File: config.mk
export PLATFORM = asap7
export DESIGN_NAME = prog_lut_flat
export DESIGN_NICKNAME = d
export VERILOG_FILES = /design/src/rtl/prog_lut_if.sv /design/src/rtl/prog_lut.sv /design/src/flat_wrapper.sv
export SDC_FILE = /design/constraint.sdc
export NUM_CORES = 1
export LEC_CHECK = 0
export BUFFER_PORTS_ARGS = -buffer_cell BUFx2_ASAP7_75t_R
export CAP_MARGIN = 25
export CELL_PAD_IN_SITES_DETAIL_PLACEMENT = 1
export CELL_PAD_IN_SITES_GLOBAL_PLACEMENT = 1
export CORE_MARGIN = 1.2
export CORE_UTILIZATION = 25
export CORNER = BC
export CTS_CLUSTER_DIAMETER = 40
export CTS_CLUSTER_SIZE = 12
export DETAILED_ROUTE_END_ITERATION = 7
export GPL_TIMING_DRIVEN = 0
export PLACE_DENSITY = 0.64
export SYNTH_ARGS = -nofsm -noshare
export SYNTH_HDL_FRONTEND = slang
export SYNTH_SLANG_ARGS = --single-unit
File: constraint.sdc
# times in ps, capacitances in fF
create_clock -name clk_i -period 231 [get_ports clk_i]
set_input_delay 0 -clock clk_i [delete_from_list [all_inputs] [get_ports clk_i]]
set_output_delay 0 -clock clk_i [all_outputs]
set_load 1 [all_outputs]
File: src/rtl/prog_lut_if.sv
// Lookup/write/clear bus of the programmable 1-bit lookup table.
// The DUT attaches through the slave modport and the requester through master.
interface prog_lut_if #(
    parameter int unsigned WIDTH = 4,
    parameter int unsigned CNT_W = 8
);
    logic             valid_i;
    logic [WIDTH-1:0] x_i;
    logic             we_i;
    logic [WIDTH-1:0] waddr_i;
    logic             wdata_i;
    logic             clr_i;
    logic             valid_o;
    logic             y_o;
    logic [CNT_W-1:0] cnt_o;

    modport master (
        output valid_i, x_i, we_i, waddr_i, wdata_i, clr_i,
        input  valid_o, y_o, cnt_o
    );

    modport slave (
        input  valid_i, x_i, we_i, waddr_i, wdata_i, clr_i,
        output valid_o, y_o, cnt_o
    );
endinterface

File: src/rtl/prog_lut.sv
// Programmable 1-bit lookup table with a 1-cycle registered read and an optional hit counter.
// Define PROG_LUT_HIT_CNT_EN to build the saturating hit counter; otherwise cnt_o is tied to 0.
module prog_lut #(
    parameter int unsigned                 WIDTH = 4,
    parameter logic [(2**WIDTH)-1:0]       INIT  = 16'h0510,
    parameter int unsigned                 CNT_W = 8
) (
    input  logic        clk_i,
    input  logic        rst_ni,
    prog_lut_if.slave   bus
);
    localparam int unsigned DEPTH = 2**WIDTH;

    logic [DEPTH-1:0] table_q, table_d;
    logic             y_q, y_d;
    logic             valid_q, valid_d;
    logic             rd_bit_c;

    // Read uses the pre-write table, so a same-cycle write is seen one cycle later.
    always_comb begin
        rd_bit_c = table_q[bus.x_i];
        table_d  = table_q;
        y_d      = y_q;
        valid_d  = bus.valid_i;
        if (bus.we_i) begin
            table_d[bus.waddr_i] = bus.wdata_i;
        end
        if (bus.valid_i) begin
            y_d = rd_bit_c;
        end
    end

    always_ff @(posedge clk_i or negedge rst_ni) begin
        if (!rst_ni) begin
            table_q <= INIT;
            y_q     <= 1'b0;
            valid_q <= 1'b0;
        end else begin
            table_q <= table_d;
            y_q     <= y_d;
            valid_q <= valid_d;
        end
    end

    assign bus.valid_o = valid_q;
    assign bus.y_o     = y_q;

`ifdef PROG_LUT_HIT_CNT_EN
    localparam logic [CNT_W-1:0] CNT_MAX = {CNT_W{1'b1}};

    logic [CNT_W-1:0] cnt_q, cnt_d;

    // Clear takes priority over a same-cycle hit; the count sticks at all-ones.
    always_comb begin
        cnt_d = cnt_q;
        if (bus.clr_i) begin
            cnt_d = '0;
        end else if (bus.valid_i && rd_bit_c && (cnt_q != CNT_MAX)) begin
            cnt_d = cnt_q + CNT_W'(1);
        end
    end

    always_ff @(posedge clk_i or negedge rst_ni) begin
        if (!rst_ni) begin
            cnt_q <= '0;
        end else begin
            cnt_q <= cnt_d;
        end
    end

    assign bus.cnt_o = cnt_q;
`else
    logic unused_clr_c;

    assign unused_clr_c = bus.clr_i;
    assign bus.cnt_o    = '0;
`endif
endmodule

File: src/flat_wrapper.sv
// flat-port wrapper written by rule: the top's interface ports become plain ports
module prog_lut_flat 
#(
    parameter int unsigned                 WIDTH = 4,
    parameter logic [(2**WIDTH)-1:0]       INIT  = 16'h0510,
    parameter int unsigned                 CNT_W = 8
)
  (clk_i, rst_ni, bus_valid_i, bus_x_i, bus_we_i, bus_waddr_i, bus_wdata_i, bus_clr_i, bus_valid_o, bus_y_o, bus_cnt_o);
  prog_lut_if #(.WIDTH(WIDTH), .CNT_W(CNT_W)) bus_i ();
  input  logic clk_i;
  input  logic rst_ni;
  input wire logic [$bits(bus_i.valid_i)-1:0] bus_valid_i;
  input wire logic [$bits(bus_i.x_i)-1:0] bus_x_i;
  input wire logic [$bits(bus_i.we_i)-1:0] bus_we_i;
  input wire logic [$bits(bus_i.waddr_i)-1:0] bus_waddr_i;
  input wire logic [$bits(bus_i.wdata_i)-1:0] bus_wdata_i;
  input wire logic [$bits(bus_i.clr_i)-1:0] bus_clr_i;
  output wire logic [$bits(bus_i.valid_o)-1:0] bus_valid_o;
  output wire logic [$bits(bus_i.y_o)-1:0] bus_y_o;
  output wire logic [$bits(bus_i.cnt_o)-1:0] bus_cnt_o;
  assign bus_i.valid_i = bus_valid_i;
  assign bus_i.x_i = bus_x_i;
  assign bus_i.we_i = bus_we_i;
  assign bus_i.waddr_i = bus_waddr_i;
  assign bus_i.wdata_i = bus_wdata_i;
  assign bus_i.clr_i = bus_clr_i;
  assign bus_valid_o = bus_i.valid_o;
  assign bus_y_o = bus_i.y_o;
  assign bus_cnt_o = bus_i.cnt_o;
  prog_lut #(.WIDTH(WIDTH), .INIT(INIT), .CNT_W(CNT_W)) u_core (.clk_i(clk_i), .rst_ni(rst_ni), .bus(bus_i));
endmodule
### Word level (Yosys, flattened, before mapping)

Cells that the tools add are included.

| storage, ports and cells | value |
|---|---|
| register bits | 18 |
| bits of input ports | 14 |
| output and inout bits | 10 |
| logic and storage cells | 12 |

| operators by class | value |
|---|---|
| $lt $le $gt $ge | 3 |
| mux-type cells | 5 |
| reductions and logical operators | 1 |

Operators with widths:

| operator | count |
|---|---|
| $bwmux W16 | 1 |
| $lt A4 B5 Y1 const B | 2 |
| $bmux W1 S4 | 1 |
| $demux W1 S4 | 1 |
| $ge A4 B1 Y1 const B | 1 |
| $mux W1 | 2 |
| $logic_and A1 B1 Y1 | 1 |

### Longest topological paths before layout

Gate-level depths: netlist of the first run.

| depth | value |
|---|---|
| word-level depth | 5 |
| gate-level depth with buffers | 7 |
| depth with buffers taken out | 5 |

### Least setup slack after synthesis of the first run

Ideal clock, no wire load.

| timing path | value |
|---|---|
| kind | register -> register |
| start | register u_core.table_q[11] |
| end | register u_core.y_q, in the netlist u_core.bus.y_o |
| library setup time | 5.9 ps |
| arrival time | 144.5 ps |
| required time | 225.1 ps |
| slack | 80.5 ps |
| cell stages (with the launch flop) | 6 |
| buffers on the path | 0 |
| clock period less this slack | 150.5 ps |
| cells stage by stage | DFFASRHQNx1 NAND2x1 OA211x2 OA21x2 OR5x1 OA211x2 |

| on the way | value |
|---|---|
| word-level cells in the longest chain between the ends | 2 |

RTL lines:

| item | line | text |
|---|---|---|
| start: declaration | prog_lut.sv:14 | `logic [DEPTH-1:0] table_q, table_d;` |
| start signal: assignment | prog_lut.sv:39 | `table_q <= table_d;` |
| $bmux W1 S4 | prog_lut.sv:21 | `rd_bit_c = table_q[bus.x_i];` |
| $mux W1 (implied by the code) | prog_lut.sv:21 |  |
| end signal: assignment | prog_lut.sv:40 | `y_q <= y_d;` |
| end: declaration | prog_lut.sv:15 | `logic y_q, y_d;` |

Every way passes these cells. The select of a mux whose other input is x is not followed.
A chain may end at the register's enable or synchronous reset.

### Worst setup path after layout of the first run

Same ends and word-level chain as after synthesis.

==> metrics.yaml, run 1 <==
clock_network:
  path_clk_slew_ps: 25
  cts_htree_levels: 1
  cts_tree: "done"
  clock_sinks: 18
  insertion_delay_ps: 33
  postCtsSetupBuffers: 0
  cts_root_buffer: "BUFx2"
  cts_buffers: 3
  cts_buffer_depth: 2
timing:
  period_share_pct: 67.3
  fin_crit_ps: 156
  slew_viol_final: 0
  hold_viol_final: 0
  finalSetupViolCount: 0
  setup-tns-final_ps: 0
  slew-limit-headroom_pct: 79.5
  rsz0062_at_grt: "no"
  max_freq_ghz: 6.43
  tightest_slew_ps: 65.6
  finClkSkew_ps: 1.10
floorplan:
  start_util_pct: 26.1
  coreArea_um2: 63.0
  die_h_um: 10.5
  num_io_pins: 24
  die_w_um: 10.5
  dieArea_um2: 110
  rows: 29
worst_setup_path:
  crit_path_start_kind: "register"
  max_stage_delay_ps: 50
  cp_max_fo: 2
  crit_arrival_ps: 187
  cp.buffers_inverters: 0
  path_class: "register to register"
  cp_common_cell: "OA211x2"
  end_kind: "register"
  slowest_stage: "DFFASRHQNx1"
  critPathTopFamily: "compound AO/OA/AOI/OAI gates"
  critical_path.cell_chain: "NAND2x1, OA211x2, OA21x2, OR5x1, OA211x2"
  worstPathRequired_ps: 263
logic_synthesis:
  ys_ff_latch: 18
  yosysWarningCount: 1
  syn_area_per_cell_um2: 0.125
  synthTopCellsByArea: "DFFASRHQNx1 41%, NAND2x1 9.6%, AND3x1 6.9%"
  synth_flop_cell: "DFFASRHQNx1"
  synth_common_cells: "19 x INVx1, 18 x DFFASRHQNx1, 18 x NAND2x1"
  yosysTopAreaCell: "DFFASRHQNx1"
  postSynthCellCount: 132
  ys_types: 20
  synth_area_um2: 16.4
  yosysMostFrequentCell: "INVx1"
  synth.top_cell.area_share_pct: 41.5
  ys_seq_area_share_pct: 41.5
  synthArstFlopShare_pct: 100
global_routing:
  grt_pass1_vias: 1132
  grt_pass1_wl_um: 527
  grt_use_total_pct: 3.69
  grt_max_degree: 19
  grt_overflow: 0
power_and_ir_drop:
  p_seq_share_pct: 46.4
  p_int_w: 0.000231
  power.share.combinational_pct: 30.9
  vdd_ir_drop_max_mv: 2.59
  p_clk_share_pct: 22.6
  total_power_w: 0.000333
  p_leak_nw: 10.3
  p_sw_share_pct: 30.5
  p_switching_w: 0.000102
  power_density_nw_per_um2: 15600
placement:
  hpwlAfterDp_um: 253
  portBuffers: 11
  gp_congestion: 0.529
  place_inst: 225
layout:
  drive_gt1_share_pct: 34.8
  area_growth_pct: 29.7
  final_cells: 242
  nFillCells: 407
  n_antenna_cell: 0
  final_nets: 199
route:
  postRouteAntennaNets: 0
  vias: 1224
  wl_m3_um: 138
  drt_first_pass_iters: 3
  routed_via_density: 5.06
  wire_per_inst_um: 1.35
  drc: 0
  drtIter0Drc: 14
  drt-m2-wl_um: 159
  dr_wl_m4_um: 19
  wirelength_um: 327
run_status:
  status: "finished clean"
flow_run:
  maxCapViolCount: 0
worst_hold_path:
  holdCritPathClass: "input pin to register"
kinds of logic (layout without fill, tap and decap cells):
family	Yosys count	after routing	share of synthesized area [%]
compound gates	27	27	16.8
buf+inv	32	60	12.4
flops	18	18	41.5
other cells	2	26	0.532
simple gates	53	53	28.7
flip-flops by register name (all words and copies together) (netlist names):
name / flops
u_core.bus.valid_o: 1
u_core.table_q: 16
u_core.bus.y_o: 1
metal layers:
metal  vias to the layer above  GRT usage [%]  part of all wire [%]
M3                          46           6.41                    42
M4                           6          0.913                   5.8
M6                           0              0                     0
M7                           -              0                     0
M1                         502              -                     -
M5                           0           1.25                   2.8
M2                         670           9.53                    49
worst reg2reg max path, stage by stage, from the launching register on:
cell         delay [ps]
DFFASRHQNx1          50
NAND2x1               8
OA211x2              25
OA21x2               16
OR5x1                29
OA211x2              26
power groups by stage:
stage / Sequential (W) / Combinational [W] / Clock, W
floorplan: 0.000155 / 0.0000833 / 0
global placement: 0.000158 / 0.0000986 / 0
detailed placement: 0.000158 / 0.0000992 / 0
CTS: 0.000155 / 0.000104 / 0.0000754
global route: 0.000156 / 0.000109 / 0.0000784
finish: 0.000155 / 0.000103 / 0.0000754
final cells by class:
| class | instances | area, µm² | share of cell area, % |
|---|---|---|---|
| well taps | 58 | 1.69 | 7.93 |
| tie cells | 26 | 1.14 | 5.33 |
| clock buffers | 4 | 0.394 | 1.85 |
| inverters | 19 | 0.831 | 3.90 |
| flip-flops and latches | 18 | 6.82 | 32.0 |
| multi-input cells | 80 | 7.49 | 35.1 |
| plain buffers | 13 | 1.21 | 5.67 |
| repair buffers | 24 | 1.75 | 8.20 |
stage by stage:
stage / hold slack [ps] / cell area [µm²] / setup WS [ps] / util (%)
4_1_cts: 0.226 / 21.3 / 75.3 / 33.9
2_1_floorplan: -25.8 / 17.5 / 80.5 / -
6_report: 0.209 / 21.3 / 75.5 / 33.9
3_5_place_dp: 3.31 / 20.0 / 76.6 / 31.7
5_1_grt: 0.608 / 21.3 / 72.5 / 33.9
3_3_place_gp: 3.30 / 20.0 / 77.2 / 31.7
layout by cell type, fill, tap and decap left out:
cell	netlist	routed
OR2x2	2	2
BUFx2	11	38
TIELOx1	1	8
AND4x1	2	2
AND3x1	13	13
OR3x1	5	5
BUFx12f	1	1
BUFx6f	1	1
OA211x2	7	7
DFFASRHQNx1	18	18
NAND2x1	18	18
TIEHIx1	1	18
INVx1	19	19
AO21x1	8	8
OR5x1	1	1
NOR2x1	6	6
AND2x2	4	4
BUFx8	0	1
AOI21x1	2	2
OA21x2	10	10
OR4x1	2	2
what timing repair did:
action,CTS,global route
resized for setup,0,0
hold endpoints to repair,30,0
hold buffers,13,0
path summary, 6_finish.rpt:
path	slack, ps	from	cells past startpoint	to
min reg2reg	48	u_core.table_q[1]	2	u_core.table_q[1]
max	75	u_core.table_q[11]	5	u_core.bus.y_o
min	0.2	bus_valid_i	4	u_core.bus.valid_o
max in group asynchronous	189	rst_ni	4	u_core.table_q[8]
min in group asynchronous	2	rst_ni	4	u_core.bus.y_o
max reg2reg	75	u_core.table_q[11]	5	u_core.bus.y_o
Power figures use the tool's default switching activity.
==> run 2: changes to the inputs <==
- PLACE_DENSITY: 0.64 -> 0.65
- clock period: 231 -> 130 ps (I/O delays scaled with it)
==> metrics.yaml, run 2 (synthesis results as in run 1) <==
timing:
  period_share_pct: 115  # was 67.3%
  max_freq_ghz: 6.70  # was 6.43 GHz
  finalSetupViolCount: 1  # was 0
  slew_viol_final: 0  # unchanged
  rsz0062_at_grt: "yes"  # was no
  setup_ws_ps: -19.2  # was 75.5 ps
  fin_crit_ps: 149  # was 156 ps
  tightest_slew_ps: 63.0  # was 65.6 ps
  finClkSkew_ps: 1.90  # was 1.10 ps
  hold_viol_final: 0  # unchanged
  slew-limit-headroom_pct: 80.3  # was 79.5%
worst_setup_path:
  path_class: "register to register"  # unchanged
  ff2ff_path_depth: 5  # unchanged
  r2r_slack_ps: -19  # was 75 ps
  crit_path_start_kind: "register"  # unchanged
  end_kind: "register"  # unchanged
  crit_arrival_ps: 179  # was 187 ps
  worstPathRequired_ps: 160  # was 263 ps
  cp_max_fo: 2  # unchanged
  r2r_end: "u_core.bus.y_o"  # unchanged
  reg2reg_from: "u_core.table_q[7]"  # was u_core.table_q[11]
placement:
  hpwlAfterDp_um: 255  # was 253 µm
  place_inst: 225  # unchanged
  dp_slack_ps: -22.6  # was 76.6 ps
  portBuffers: 11  # unchanged
  gp_congestion: 0.528  # was 0.529
floorplan:
  rows: 29  # unchanged
  dieArea_um2: 110  # unchanged
  num_io_pins: 24  # unchanged
  start_util_pct: 26.1  # unchanged
  coreArea_um2: 63.0  # unchanged
  die_h_um: 10.5  # unchanged
  die_w_um: 10.5  # unchanged
global_routing:
  grt_max_degree: 19  # unchanged
  grt_overflow: 0  # unchanged
  grt_pass1_wl_um: 566  # was 527 µm
  grt_use_total_pct: 3.98  # was 3.69%
  grt_pass1_vias: 1229  # was 1132
layout:
  fin_util_pct: 34.0  # was 33.9%
  final_cell_mix: "38 x BUFx2, 19 x INVx1, 18 x NAND2x1, 18 x DFFASRHQNx1, 18 x TIEHIx1"  # unchanged
  mostFrequentLayoutCell: "BUFx2"  # unchanged
  final_nets: 202  # was 199
  regMostFlops: "u_core.table_q"  # unchanged
  largest_reg_flops: 16  # unchanged
  final_cells: 244  # was 242
  n_antenna_cell: 0  # unchanged
  drive_gt1_share_pct: 35.5  # was 34.8%
  area_growth_pct: 30.2  # was 29.7%
route:
  drtIter0Drc: 29  # was 14
  routed_via_density: 5.14  # was 5.06
  wire_per_inst_um: 1.41  # was 1.35 µm
  wirelength_um: 343  # was 327 µm
  vias: 1253  # was 1224
  drt_first_pass_iters: 3  # unchanged
  postRouteAntennaNets: 0  # unchanged
  drc: 0  # unchanged
power_and_ir_drop:
  vdd_ir_drop_max_mv: 4.05  # was 2.59 mV
  p_leak_nw: 10.3  # about the same
  power_density_nw_per_um2: 26500  # was 15600 nW/µm²
run_status:
  violations: "negative setup slack"
  status: "finished, violations left"  # was finished clean
clock_network:
  cts_buffers: 3  # unchanged
  path_clk_slew_ps: 22  # was 25 ps
  cts_tree: "done"  # unchanged
  clock_sinks: 18  # unchanged
  cts_htree_levels: 1  # unchanged
  cts_buffer_depth: 2  # unchanged
  cts_root_buffer: "BUFx2"  # unchanged
  insertion_delay_ps: 33  # about the same
worst_hold_path:
  holdCritPathClass: "input pin to register"  # unchanged
  holdCritStartpoint: "bus_valid_i"  # unchanged
  hold_depth: 4  # unchanged
  hold_path_end: "u_core.bus.valid_o"  # unchanged
flow_run:
  maxCapViolCount: 0  # unchanged
## run 2: cell count changes in the layout (fill, tap and decap cells not counted), sizes merged
cell	change
BUF	+2
## run 2: how the worst max path moves through the flow
stage / slack, ps / cells after the start / to / from
floorplan: -19 / 5 / u_core.bus.y_o / u_core.table_q[11]
detailed placement: -23 / 5 / u_core.bus.y_o / u_core.table_q[11]
CTS: -19 / 5 / u_core.bus.y_o / u_core.table_q[11]
global placement: -22 / 5 / u_core.bus.y_o / u_core.table_q[11]
finish: -19 / 5 / u_core.bus.y_o / u_core.table_q[7]
global route: -22 / 5 / u_core.bus.y_o / u_core.table_q[10]
## run 2: what timing repair did
action | in CTS | in global routing
hold buffers | 13 | 0
setup buffers | 3 | 0
pin swaps | 5 | 0
cloned | 0 | 0
gates resized for setup | 0 | 0
setup endpoints to repair | 1 | 1
hold endpoints to repair | 29 | 0
## run 2: critical path, stage by stage (launching register included)
cell and delay (ps):
DFFASRHQNx1 48, NAND2x1 7, OA211x2 25, OR3x1 19, OR3x1 20, OA211x2 26
## run 2: layout make-up
class | count | area [µm²]
tie cells | 26 | 1.14
repair buffers | 27 | 2.01
inverters | 19 | 0.831
well taps | 58 | 1.69
flip-flops and latches | 18 | 6.82
fillers | 394 | 41.6
multi-input cells | 80 | 7.49
clock buffers | 3 | 0.219
plain buffers | 13 | 1.21
## run 2: where the power goes
group,switching (W),internal [W],leakage [nW]
Clock,0.0000640,0.0000317,0.130
Combinational,0.0000861,0.000112,8.06
Sequential,0.0000298,0.000243,2.15
Total,0.000180,0.000387,10.3
## run 2: layer usage
| metal | up-vias | wire, µm | share of wire (%) | track usage (%) |
|---|---|---|---|---|
| M7 | - | 0 | 0 | 0 |
| M6 | 0 | 0 | 0 | 0 |
| M5 | 0 | 10 | 2.9 | 1.48 |
| M4 | 9 | 19 | 5.5 | 0.877 |
| M3 | 49 | 152 | 44 | 7.33 |
| M2 | 688 | 160 | 47 | 9.72 |
| M1 | 507 | - | - | - |
## run 2: metrics by stage
step	power, W	hold WS, ps	cell area [µm²]	setup TNS (ps)
after floorplan	0.000424	-25.8	17.5	-19.0
after global placement	0.000456	3.20	20.0	-22.3
after detailed placement	0.000458	3.12	20.0	-22.6
after CTS	0.000570	0.973	21.4	-18.9
after global routing	0.000590	0.988	21.4	-22.2
final	0.000567	1.79	21.4	-19.2
==> run 3: changes to the inputs <==
- CTS_BUF_LIST: default -> BUFx8_ASAP7_75t_R
==> metrics.yaml, run 3 (synthesis results as in run 1) <==
worst_setup_path:
  worstSetupStartpoint: "u_core.table_q[7]"  # unchanged
  ff2ff_path_depth: 5  # unchanged
  cp_max_fo: 2  # unchanged
  reg2reg_from: "u_core.table_q[7]"  # unchanged
  r2r_slack_ps: -17  # was -19 ps
  crit_arrival_ps: 176  # was 179 ps
  end_kind: "register"  # unchanged
  crit_path_start_kind: "register"  # unchanged
  worstPathRequired_ps: 159  # was 160 ps
  crit_path_end: "u_core.bus.y_o"  # unchanged
  r2r_end: "u_core.bus.y_o"  # unchanged
  path_class: "register to register"  # unchanged
global_routing:
  grt_max_degree: 19  # unchanged
  grt_pass1_wl_um: 563  # was 566 µm
  grt_pass1_vias: 1213  # was 1229
  grt_use_total_pct: 4.03  # was 3.98%
  grt_overflow: 0  # unchanged
layout:
  drive_gt1_share_pct: 35.1  # was 35.5%
  seq_area_um2: 6.82  # unchanged
  largest_reg_flops: 16  # unchanged
  multi_input_area_um2: 7.49  # unchanged
  nFillCells: 397  # was 394
  final_nets: 201  # was 202
  final_cells: 243  # was 244
  regMostFlops: "u_core.table_q"  # unchanged
  n_antenna_cell: 0  # unchanged
  mostFrequentLayoutCell: "BUFx2"  # unchanged
  finalInstanceArea_um2: 21.7  # was 21.4 µm²
  final_cell_mix: "33 x BUFx2, 19 x INVx1, 18 x NAND2x1, 18 x DFFASRHQNx1, 18 x TIEHIx1"  # was 38 x BUFx2, 19 x INVx1, 18 x NAND2x1, 18 x DFFASRHQNx1, 18 x TIEHIx1
  fin_util_pct: 34.4  # was 34.0%
  area_growth_pct: 31.7  # was 30.2%
run_status:
  status: "finished, violations left"  # unchanged
  violations: "negative setup slack"  # unchanged
power_and_ir_drop:
  vdd_ir_drop_max_mv: 5.46  # was 4.05 mV
  power_density_nw_per_um2: 29900  # was 26500 nW/µm²
  p_leak_nw: 10.6  # was 10.3 nW
  total_power_w: 0.000648  # was 0.000567 W
clock_network:
  clock_sinks: 18  # unchanged
  insertion_delay_ps: 33  # about the same
  cts_buffers: 3  # unchanged
  cts_buffer_depth: 2  # unchanged
  path_clk_slew_ps: 11  # was 22 ps
  cts-resized-gates: 0  # unchanged
  cts_tree: "done"  # unchanged
  cts_htree_levels: 1  # unchanged
  cts_root_buffer: "BUFx8"  # was BUFx2
timing:
  rsz0062_at_grt: "yes"  # unchanged
  slew_viol_final: 0  # unchanged
  period_share_pct: 113  # was 115%
  slew-limit-headroom_pct: 80.0  # was 80.3%
  fin_crit_ps: 147  # was 149 ps
  tightest_slew_ps: 63.9  # was 63.0 ps
  setup-tns-final_ps: -17.0  # was -19.2 ps
  hold_viol_final: 0  # unchanged
  finClkSkew_ps: 0.503  # was 1.90 ps
  setup_ws_ps: -17.0  # was -19.2 ps
  finalSetupViolCount: 1  # unchanged
  max_freq_ghz: 6.80  # was 6.70 GHz
floorplan:
  die_h_um: 10.5  # unchanged
  dieArea_um2: 110  # unchanged
  num_io_pins: 24  # unchanged
  start_util_pct: 26.1  # unchanged
  coreArea_um2: 63.0  # unchanged
  die_w_um: 10.5  # unchanged
  rows: 29  # unchanged
flow_run:
  maxCapViolCount: 0  # unchanged
placement:
  place_inst: 225  # unchanged
  portBuffers: 11  # unchanged
  gp_congestion: 0.528  # unchanged
  placed_cell_area_um2: 20.0  # unchanged
  hpwlAfterDp_um: 255  # unchanged
route:
  vias: 1253  # unchanged
  wl_m3_um: 151  # was 152 µm
  drtIter0Drc: 24  # was 29
  drt_first_pass_iters: 2  # was 3
  wirelength_um: 344  # was 343 µm
  top_layer: "M5"  # unchanged
  dr_wl_m4_um: 18  # was 19 µm
  routed_via_density: 5.16  # was 5.14
  drt-m2-wl_um: 161  # was 160 µm
  postRouteAntennaNets: 0  # unchanged
  wire_per_inst_um: 1.42  # was 1.41 µm
  drc: 0  # unchanged
worst_hold_path:
  holdCritPathClass: "input pin to register"  # unchanged
  hold_depth: 4  # unchanged
[run 3: what timing repair did]
item,CTS,global route
hold buffers,11,0
setup buffers,3,1
endpoints found under the setup margin,1,1
hold endpoints to repair,29,0
pin swaps,5,0
[run 3: worst min path at each step]
stage | slack (ps) | start | to
finish | 0.9 | bus_waddr_i[1] | u_core.table_q[8]
global route | 2 | bus_waddr_i[1] | u_core.table_q[8]
CTS | 0.1 | bus_waddr_i[1] | u_core.table_q[8]
detailed placement | 3 | bus_valid_i | u_core.bus.valid_o
global placement | 3 | bus_valid_i | u_core.bus.valid_o
floorplan | -26 | rst_ni | u_core.table_q[10]
[run 3: stage by stage]
step           hold slack (ps)  worst slack (ps)
2_1_floorplan            -25.8             -19.0
3_3_place_gp              3.20             -22.3
3_5_place_dp              3.12             -22.6
4_1_cts                  0.140             -17.4
5_1_grt                   2.04             -20.8
6_report                 0.890             -17.0
[run 3: where the power goes]
group	internal (W)	switching [W]	leakage (nW)	total [W]
clock network	0.000105	0.0000674	0.457	0.000172
registers	0.000245	0.0000292	2.15	0.000274
logic	0.000114	0.0000871	8.02	0.000201
total	0.000464	0.000184	10.6	0.000648
[run 3: layout make-up]
cell class | count | share of cell area [%]
plain buffers | 13 | 5.59
clock buffers | 3 | 2.42
inverters | 19 | 3.84
multi-input cells | 80 | 34.6
flip-flops and latches | 18 | 31.5
well taps | 58 | 7.81
tie cells | 26 | 5.25
repair buffers | 26 | 9.02
[run 3: metal layers]
metal | vias up | track usage [%]
M6 | 0 | 0
M2 | 693 | 9.62
M1 | 505 | -
M3 | 45 | 7.25
M4 | 10 | 1.06
M5 | 0 | 1.82
M7 | - | 0
[run 3: worst max-delay path, cell delays in order (launching register included)]
cell and delay (ps):
DFFASRHQNx1 45, NAND2x1 7, OA211x2 25, OR3x1 19, OR3x1 20, OA211x2 26
